File: config.mk
export PLATFORM = asap7
export DESIGN_NAME = solver_job_feeder
export DESIGN_NICKNAME = d
export VERILOG_FILES = /design/src/rtl/solver_job_feeder.sv
export SDC_FILE = /design/constraint.sdc
export NUM_CORES = 1
export LEC_CHECK = 0
export ABC_AREA = 1
export BUFFER_PORTS_ARGS = -buffer_cell BUFx4_ASAP7_75t_R
export CAP_MARGIN = 20
export CORE_AREA = 1 1 14.7 14.9
export CORNER = BC
export DETAILED_ROUTE_END_ITERATION = 8
export DIE_AREA = 0 0 15.7 15.9
export GPL_TIMING_DRIVEN = 0
export PLACE_DENSITY_LB_ADDON = 0.2
export SYNTH_ARGS = -nofsm -noshare
export SYNTH_HDL_FRONTEND = slang
export SYNTH_SLANG_ARGS = --single-unit
File: constraint.sdc
# times in ps, capacitances in fF
create_clock -name clock -period 410 [get_ports clock]
set_input_delay 61.5 -clock clock [delete_from_list [all_inputs] [get_ports clock]]
set_output_delay 61.5 -clock clock [all_outputs]
set_load 1 [all_outputs]
File: src/rtl/solver_job_feeder.sv
// Feeds job descriptors (header + real/imag limbs of c) into the solver, starts it, returns tagged result.
// Optional feature macro SOLVER_CYCLE_COUNT_EN: report the solve cycle count on res_cycles.
module solver_job_feeder #(
  parameter int LIMB_INDEX_BITS = 6,
  parameter int LIMB_BITS       = 32,
  parameter int TAG_BITS        = 8
) (
  input  logic                       clock,
  input  logic                       reset,
  input  logic                       in_valid,
  output logic                       in_ready,
  input  logic [LIMB_BITS-1:0]       in_data,
  output logic                       wr_real_en,
  output logic                       wr_imag_en,
  output logic [LIMB_INDEX_BITS-1:0] wr_ind,
  output logic [LIMB_BITS-1:0]       c_wr_data,
  output logic                       wr_num_limbs_en,
  output logic [LIMB_INDEX_BITS-1:0] num_limbs_data,
  output logic                       wr_iter_lim_en,
  output logic [15:0]                iter_lim_data,
  output logic                       start,
  input  logic                       solver_done,
  input  logic [15:0]                solver_count,
  output logic                       res_valid,
  input  logic                       res_ready,
  output logic [15:0]                res_count,
  output logic [TAG_BITS-1:0]        res_tag,
  output logic                       res_err,
  output logic [31:0]                res_cycles
);

  typedef enum logic [2:0] {HDR, RE, IM, ISSUE, WAIT, RESULT} state_t;

  localparam logic [LIMB_INDEX_BITS-1:0] ONE = LIMB_INDEX_BITS'(1);

  state_t                     state;
  logic [LIMB_INDEX_BITS-1:0] idx;
  logic [TAG_BITS-1:0]        tag;
  logic                       accept;
  logic                       slot_free;
  logic                       last_limb;
  logic [31:0]                cycles_snapshot;

  assign accept    = in_valid & in_ready;
  // The result slot can take a new entry if empty or being drained this very cycle.
  assign slot_free = !res_valid || res_ready;
  // num_limbs_data doubles as the latched N for the running descriptor.
  assign last_limb = (idx == num_limbs_data - ONE);

`ifdef SOLVER_CYCLE_COUNT_EN
  logic [31:0] cycle_count;

  // Zero while start is high, then counts every WAIT cycle; saturates.
  always_ff @(posedge clock) begin
    if (reset) begin
      cycle_count <= '0;
    end else if (state == ISSUE && slot_free) begin
      cycle_count <= '0;
    end else if (state == WAIT && cycle_count != '1) begin
      cycle_count <= cycle_count + 32'd1;
    end
  end

  assign cycles_snapshot = cycle_count;
`else
  assign cycles_snapshot = '0;
`endif

  always_ff @(posedge clock) begin
    if (reset) begin
      state           <= HDR;
      idx             <= '0;
      tag             <= '0;
      in_ready        <= 1'b0;
      wr_real_en      <= 1'b0;
      wr_imag_en      <= 1'b0;
      wr_ind          <= '0;
      c_wr_data       <= '0;
      wr_num_limbs_en <= 1'b0;
      num_limbs_data  <= '0;
      wr_iter_lim_en  <= 1'b0;
      iter_lim_data   <= '0;
      start           <= 1'b0;
      res_valid       <= 1'b0;
      res_count       <= '0;
      res_tag         <= '0;
      res_err         <= 1'b0;
      res_cycles      <= '0;
    end else begin
      wr_real_en      <= 1'b0;
      wr_imag_en      <= 1'b0;
      wr_num_limbs_en <= 1'b0;
      wr_iter_lim_en  <= 1'b0;
      start           <= 1'b0;
      if (res_valid && res_ready) begin
        res_valid <= 1'b0;
      end

      case (state)
        HDR: begin
          in_ready <= 1'b1;
          if (accept) begin
            iter_lim_data   <= in_data[15:0];
            num_limbs_data  <= in_data[16 +: LIMB_INDEX_BITS];
            tag             <= in_data[24 +: TAG_BITS];
            wr_num_limbs_en <= 1'b1;
            wr_iter_lim_en  <= 1'b1;
            idx             <= '0;
            if (in_data[16 +: LIMB_INDEX_BITS] == '0) begin
              in_ready <= 1'b0;
              state    <= RESULT;
            end else begin
              state <= RE;
            end
          end
        end

        RE: begin
          in_ready <= 1'b1;
          if (accept) begin
            wr_real_en <= 1'b1;
            wr_ind     <= idx;
            c_wr_data  <= in_data;
            if (last_limb) begin
              idx   <= '0;
              state <= IM;
            end else begin
              idx <= idx + ONE;
            end
          end
        end

        IM: begin
          in_ready <= 1'b1;
          if (accept) begin
            wr_imag_en <= 1'b1;
            wr_ind     <= idx;
            c_wr_data  <= in_data;
            if (last_limb) begin
              idx      <= '0;
              in_ready <= 1'b0;
              state    <= ISSUE;
            end else begin
              idx <= idx + ONE;
            end
          end
        end

        ISSUE: begin
          in_ready <= 1'b0;
          if (slot_free) begin
            start <= 1'b1;
            state <= WAIT;
          end
        end

        // solver_done may still show the previous result while start is high, so skip that cycle.
        WAIT: begin
          in_ready <= 1'b0;
          if (!start && solver_done) begin
            res_valid  <= 1'b1;
            res_count  <= solver_count;
            res_tag    <= tag;
            res_err    <= 1'b0;
            res_cycles <= cycles_snapshot;
            in_ready   <= 1'b1;
            state      <= HDR;
          end
        end

        RESULT: begin
          in_ready <= 1'b0;
          if (slot_free) begin
            res_valid  <= 1'b1;
            res_count  <= '0;
            res_tag    <= tag;
            res_err    <= 1'b1;
            res_cycles <= '0;
            in_ready   <= 1'b1;
            state      <= HDR;
          end
        end

        default: begin
          in_ready <= 1'b0;
          state    <= HDR;
        end
      endcase
    end
  end

endmodule
Yosys cells after proc, flatten, opt, wreduce, memory -nomap -nowiden. Index checks and enable logic that the tools add are counted. W data, S select, Z words.

Bits in registers: 140. Bits in latches: 0. Bits in writable memories: 0. Bits in read-only memories: 0. Input bits: 53. Memories kept: 0.

Add/subtract/negate cells: 2. $mul: 0. Div/mod/pow operators: 0. Order comparisons: 0. Equal/unequal tests: 15. Shift-type cells: 0. Mux-type cells: 38. Bitwise operators: 5. Reductions and logical operators: 19.

Operator list (number): $mux W32 (2); $pmux W32 S2 (1); $mux W16 (2); $pmux W16 S2 (1); $mux W3 (9); $mux W6 (3); $pmux W3 S6 (1); $mux W8 (2); $ne A2 B2 Y1 const B (8); $pmux W8 S2 (1); $mux W1 (12); $pmux W6 S2 (1); $reduce_or A2 Y1 (5); $reduce_and A8 Y1 (1); $add A6 B1 Y6 const B (1); $eq A3 B2 Y1 const B (2); $eq A3 B3 Y1 const B (2); $eq A6 B6 Y1 (1); $logic_not A6 Y1 (1); $reduce_and A3 Y1 (2); $sub A6 B1 Y6 const B (1); $pmux W1 S5 (1); $not A1 Y1 (4); $pmux W1 S2 (2); 9 further kinds (13).

Logic depth before layout (Yosys ltp). Gate-level depths: netlist of run 1.

Word-level depth: 5. Depth in mapped cells: 11.

Worst setup path after synthesis of run 1. Ideal clock, no wire load.

Path type: register to register. Start point: reg num_limbs_data[1]. End point: reg idx[3]. Library setup time: 15.3 ps. Data arrival time: 196.8 ps. Required time: 394.7 ps. Path slack: 197.9 ps. Stages on the path, launching flop included: 11. Period minus slack after synthesis: 212.1 ps. Path through: DFFHQNx1 NAND2x2 INVx1 NAND2x1 NAND2x1 XOR2x2 NOR2x1 NAND2x2 NAND2x1 AND2x4 NOR2x2.

Word-level cells in the longest chain between the ends: 5.

RTL lines: start, declared (line 18) `output logic [LIMB_INDEX_BITS-1:0] num_limbs_data,`; start signal, assigned (line 104) `num_limbs_data <= in_data[16 +: LIMB_INDEX_BITS];`; $sub A6 B1 Y6 (line 48) `assign last_limb = (idx == num_limbs_data - ONE);`; $eq A6 B6 Y1 (line 48); $mux W6 (line 124, 139); $mux W6 (line 120) `if (accept) begin`; $pmux W6 S2 (line 99) `case (state)`; end signal, assigned (line 128) `idx <= idx + ONE;`; end signal, assigned (line 144) `idx <= idx + ONE;`; end, declared (line 37) `logic [LIMB_INDEX_BITS-1:0] idx;`.

No other way between the ends. The select of a mux whose other input is x is not followed. A chain may end at the register's enable or synchronous reset.

Worst setup path after layout of run 1.
Start point: reg num_limbs_data[1]. End point: reg idx[4].

Same word-level chain as after synthesis.

==> results.py, run 1 <==
metrics = {
    "synth": {
        "synth.area.top_cells": "DFFHQNx1, OA211x2, NAND2x1, INVx1, BUFx2",
        "syn_avg_cell_area_um2": 0.125,
        "ys_ff_latch": 108,
        "ys_warn_count": 1,
        "synth_cell_types": 33,
        "synthFlopType": "DFFHQNx1",
        "yosysSeqAreaShare_pct": 42.7,
        "synth_cells": 589,
        "async_flop_share_pct": 0,
        "yosysTopAreaCellShare_pct": 42.7,
        "syn_area_um2": 73.7,
        "synth_top_cell_by_area": "DFFHQNx1",
    },
    "detailed_routing": {
        "first_pass_iters": 4,
        "vias": 5303,
        "wl_per_cell_um": 1.87,
        "dr_wl_m3_um": 728,
        "wirelength_um": 1640,
        "drc": 0,
        "postRouteAntennaNets": 0,
        "wl_m4_um": 178,
        "drtIter0Drc": 96,
        "vias_per_cell": 6.02,
        "drt-m2-wl_um": 654,
    },
    "clock_tree": {
        "clk_latency_ps": 50,
        "htree_levels": 3,
        "cts.clk_slew.worst_paths_ps": 24,
        "cts_inserted_buffers": 9,
        "cts_max_path_buffers": 2,
        "cts_sinks": 108,
        "cts_setup_buffers": 0,
        "ctsResizeCount": 0,
        "postCtsHoldBufs": 0,
        "cts_tree": "built",
        "clockRootBuffer": "BUFx4",
    },
    "sta": {
        "tns_ps": 0,
        "clock.fmax_mhz": 4480,
        "period_share_pct": 54.5,
        "finalMaxSlewViolations": 0,
        "setup_viol": 0,
        "fin_crit_ps": 223,
        "worstMarginPinSlew_ps": 70.5,
        "relSlewSlack_pct": 78.0,
        "setup_slack_ps": 187,
        "rsz0062_at_grt": "no",
        "hold_violations": 0,
        "holdWs_ps": 34.7,
        "skew_ps": 3.72,
    },
    "global_routing": {
        "grt_max_degree": 18,
        "grt_overflow": 0,
        "grt_usage_pct": 8.07,
        "grt_pass1_vias": 5243,
        "grt_pass1_wl_um": 2550,
    },
    "place": {
        "place_ws_ps": 181,
        "dp_hpwl_um": 1310,
        "gp_congestion": 0.560,
        "portBuffers": 144,
    },
    "floorplanning": {
        "row_count": 51,
        "ios": 177,
        "core_um2": 188,
        "die-area_um2": 250,
        "start_util_pct": 39.2,
        "die_h_um": 15.9,
        "die_w_um": 15.7,
    },
    "cells_and_area": {
        "layout_commonest_cell": "BUFx4",
        "syn_to_final_growth_pct": 29.1,
        "layout_common_cells": "BUFx4, INVx1, DFFHQNx1",
        "num-nets-final": 828,
        "drive_gt1_share_pct": 44.4,
        "postLayoutCoreUtil_pct": 50.6,
        "antenna_cells": 0,
    },
    "setup_path": {
        "endpoint_kind": "register",
        "worst_ep_required_time_ps": 452,
        "cpMostUsedCell": "NAND2x1",
        "crit_buf_inv": 1,
        "cp.arrival_ps": 266,
        "worstSetupStartpointType": "register",
        "slowest_delay_ps": 57,
        "critical-path-top-delay-family": "simple AND/OR/NAND/NOR gates",
        "critPathKind": "register to register",
        "path_cells": "NAND2x2, INVx1, NAND2x1, NAND2x1, XOR2x2, NOR2x1, NAND2x2, NAND2x1, AND2x4, NOR2x2",
        "critPathMaxFanout": 6,
        "cpMaxStageDelayCell": "DFFHQNx1",
    },
    "job": {
        "max_cap_viol_count": 0,
    },
    "outcome": {
        "status": "complete, no violations",
    },
    "power": {
        "power_density_nw_per_um2": 9090,
        "ir_worst_vdd_mv": 2.97,
        "leakage_nw": 62.5,
    },
    "worst_hold_path": {
        "hp-class": "input port to register",
    },
}
-- final cells by class --
class                   count  area [um^2]
plain buffers              63         4.94
clock buffers              13         1.94
multi-input cells         297         31.8
well taps                 102         2.97
fillers                  1000         93.0
clock inverters             2        0.467
repair buffers            144         14.7
flip-flops and latches    108         31.5
tie cells                  32         1.40
inverters                 120         5.45
-- cell families (layout without fill, tap and decap cells) --
family,after synthesis,in the layout,synth area share [%]
flip-flops,108,108,42.7
AO/OA/AOI/OAI,135,135,21.0
other,1,32,0.0594
buffers and inverters,183,342,14.1
AND/OR/NAND/NOR,152,152,19.9
XOR/XNOR,10,10,2.18
-- flip-flops by register name, summed over array words and instances, names as in the netlist --
name,cells
c_wr_data,32
wr_ind,6
res_err,1
res_valid,1
num_limbs_data,6
tag,8
wr_iter_lim_en,1
res_count,16
state,3
res_tag,8
start,1
wr_real_en,1
wr_imag_en,1
in_ready,1
idx,6
iter_lim_data,16
-- metrics by stage --
step | power [mW] | area (um^2) | std cells
2_1_floorplan | 0.559 | 75.0 | 620
3_3_place_gp | 0.611 | 92.7 | 866
3_5_place_dp | 0.612 | 92.7 | 866
4_1_cts | 0.869 | 95.1 | 881
5_1_grt | 0.887 | 95.1 | 881
6_report | 0.864 | 95.1 | 881
-- worst paths after layout --
kind / start / to / slack, ps / cells after the start
worst max-delay path: num_limbs_data[1] / idx[4] / 187 / 10
worst min-delay path: in_data[3] / iter_lim_data[3] / 35 / 2
worst max register to register: num_limbs_data[1] / idx[4] / 187 / 10
worst min register to register: res_tag[5] / res_tag[5] / 37 / 1
-- per-layer routing --
layer  vias up  share of wire [%]  global-route usage (%)
M7           -                  0                       0
M6           0                  0                       0
M5           0                5.0                    3.03
M4          91                 11                    3.60
M3         330                 44                    15.4
M2        2712                 40                    17.5
M1        2170                  -                       -
-- Yosys cell counts (all sizes together) (2+ instances only) --
cell type / instances
XOR2: 8
BUF: 63
INV: 120
AOI21: 20
DFFHQN: 108
OA211: 70
NAND2: 91
NOR2: 22
AND2: 19
AO22: 16
XNOR2: 2
AND3: 9
AO21: 17
OAI21: 6
NOR3: 2
NAND3: 5
OA21: 4
OR4: 2
-- where the power goes --
part           switching (mW)  total [mW]  internal (mW)
clock network           0.139       0.268          0.129
registers              0.0145       0.433          0.418
logic                  0.0753       0.164         0.0885
-- worst register-to-register path, stage by stage, from the launching register on --
cell	delay, ps
DFFHQNx1	57
NAND2x2	23
INVx1	10
NAND2x1	11
NAND2x1	10
XOR2x2	26
NOR2x1	15
NAND2x2	21
NAND2x1	15
AND2x4	20
NOR2x2	8
(Power assumes the default switching activity.)
==> run 2, diff against run 1 <==
==> constraint.sdc (replaced) <==
# times in ps, capacitances in fF
create_clock -name clock -period 200 [get_ports clock]
set_input_delay 30 -clock clock [delete_from_list [all_inputs] [get_ports clock]]
set_output_delay 30 -clock clock [all_outputs]
set_load 1 [all_outputs]
==> run 2 against run 1 <==
Against the previous run:
- the flow now finishes with violations (negative setup slack)
- die area unchanged
- non-clock buffer count increased by 53
- routed wire length grew 3.6%
- critical path type unchanged
- critical endpoint is now res_count[14]
- highest routed layer unchanged
==> results.py, run 2 (synthesis gave the netlist of run 1 again) <==
metrics = {
    "detailed_routing": {
        "wirelength_um": 1700,
        "vias_per_cell": 6.00,
        "first_pass_iters": 2,
        "vias": 5607,
        "postRouteAntennaNets": 0,
        "dr_wl_m3_um": 770,
        "wl_per_cell_um": 1.82,
        "drt-m2-wl_um": 684,
        "drc": 0,
        "wl_m4_um": 172,
        "drtIter0Drc": 88,
    },
    "setup_path": {
        "r2r-start": "state[1]",
        "cp.arrival_ps": 246,
        "worstSetupStartpointType": "register",
        "critPathKind": "register to register",
        "reg2regPathDepth": 10,
        "endpoint_kind": "register",
        "worst_ep_required_time_ps": 244,
        "r2r_end": "res_count[14]",
        "critPathMaxFanout": 9,
        "r2r_slack_ps": -2,
    },
    "worst_hold_path": {
        "whs_endpoint": "c_wr_data[13]",
        "hp-start": "in_data[13]",
        "min_path_cells": 2,
        "hp-class": "input port to register",
    },
    "sta": {
        "holdWs_ps": 2.73,
        "rsz0062_at_grt": "yes",
        "clock.fmax_mhz": 4950,
        "hold_violations": 0,
        "setup_viol": 2,
        "finalMaxSlewViolations": 0,
        "worstMarginPinSlew_ps": 46.9,
        "fin_crit_ps": 202,
        "relSlewSlack_pct": 85.3,
        "setup_slack_ps": -2.01,
        "skew_ps": 3.90,
        "period_share_pct": 101,
    },
    "cells_and_area": {
        "layout_common_cells": "BUFx4, INVx1, DFFHQNx1",
        "num-nets-final": 881,
        "largest_register_ffs": 32,
        "antenna_cells": 0,
        "drive_gt1_share_pct": 52.0,
        "top_regs": "c_wr_data (32), iter_lim_data (16), res_count (16)",
        "largest_register": "c_wr_data",
        "syn_to_final_growth_pct": 38.0,
        "fill_cells": 955,
        "layout_commonest_cell": "BUFx4",
    },
    "floorplanning": {
        "die_w_um": 15.7,
        "die_h_um": 15.9,
        "row_count": 51,
        "die-area_um2": 250,
        "core_um2": 188,
        "ios": 177,
        "start_util_pct": 39.2,
    },
    "place": {
        "place_ws_ps": -19.0,
        "portBuffers": 144,
        "dp_hpwl_um": 1290,
        "gp_congestion": 0.554,
    },
    "clock_tree": {
        "htree_levels": 3,
        "clockRootBuffer": "BUFx4",
        "cts_sinks": 108,
        "cts_inserted_buffers": 9,
        "clk_latency_ps": 51,
        "cts_max_path_buffers": 2,
        "cts_tree": "built",
        "cts.clk_slew.worst_paths_ps": 24,
    },
    "global_routing": {
        "grt_usage_pct": 8.21,
        "grt_pass1_wl_um": 2610,
        "grt_max_degree": 20,
        "grt_overflow": 0,
        "grt_pass1_vias": 5257,
    },
    "power": {
        "ir_worst_vdd_mv": 5.52,
        "fin_total_pwr_mw": 1.77,
        "power_density_nw_per_um2": 17400,
        "leakage_nw": 70.9,
    },
    "outcome": {
        "violations": "negative setup slack",
        "status": "finished with violations",
    },
    "job": {
        "max_cap_viol_count": 0,
    },
}
[run 2: power breakdown]
part / internal [mW] / total, mW / switching [mW]
clock: 0.202 / 0.509 / 0.307
sequential: 0.858 / 0.888 / 0.0296
combinational: 0.209 / 0.377 / 0.168
[run 2: final cells by class]
cell class                 count  area [um^2]  area share (%)
tie                           32         1.40            1.38
clock buffer                  11         1.39            1.36
clock inverter                 5         1.17            1.15
sequential                   108         31.6            31.1
timing repair buffer         197         19.6            19.3
multi-input combinational    297         32.8            32.2
tap                          102         2.97            2.93
inverter                     120         5.54            5.45
buffer                        63         5.23            5.15
[run 2: metrics by stage]
step                util (%)  cells  setup TNS (ps)  instance area, um^2
CTS                     51.7    898               0                 97.2
floorplan                  -    620           -13.2                 75.1
global placement        49.3    866            -469                 92.8
finish                  54.0    935           -2.32                  102
detailed placement      49.3    866            -488                 92.8
global route            54.0    935            -239                  102
[run 2: per-layer routing]
metal  share of wire, %  global-route usage (%)  up-vias
M5                  4.5                    2.65        0
M3                   45                    15.2      316
M2                   40                    18.6     2928
M4                   10                    3.91       86
M6                    0                       0        0
M7                    0                       0        -
M1                    -                       -     2277
[run 2: worst max-delay path, cell delays in order, from the launching register on]
cell and delay [ps]:
DFFHQNx2 56, INVx3 9, BUFx6f 14, NOR2x2 7, AND3x1 18, AO21x2 18, NOR2x2 12, INVx3 11
BUFx6f 16, AO22x1 16, AND2x2 14
[run 2: worst max path at each step]
| stage | start | to | slack [ps] | depth (start not counted) |
|---|---|---|---|---|
| floorplan | num_limbs_data[1] | idx[3] | -7 | 10 |
| global placement | num_limbs_data[1] | idx[4] | -17 | 10 |
| detailed placement | num_limbs_data[1] | idx[3] | -19 | 10 |
| CTS | state[1] | c_wr_data[17] | 0.5 | 9 |
| global route | state[1] | res_count[14] | -8 | 10 |
| finish | state[1] | res_count[14] | -2 | 10 |
[run 2: repair_timing]
action                                  4_1_cts  5_1_grt
hold buffers                                  0       19
resized for setup                            10       40
cloned                                        0        2
setup buffers                                16       16
endpoints found under the hold margin         0       27
pin swaps                                     6       22
endpoints found under the setup margin       51       60
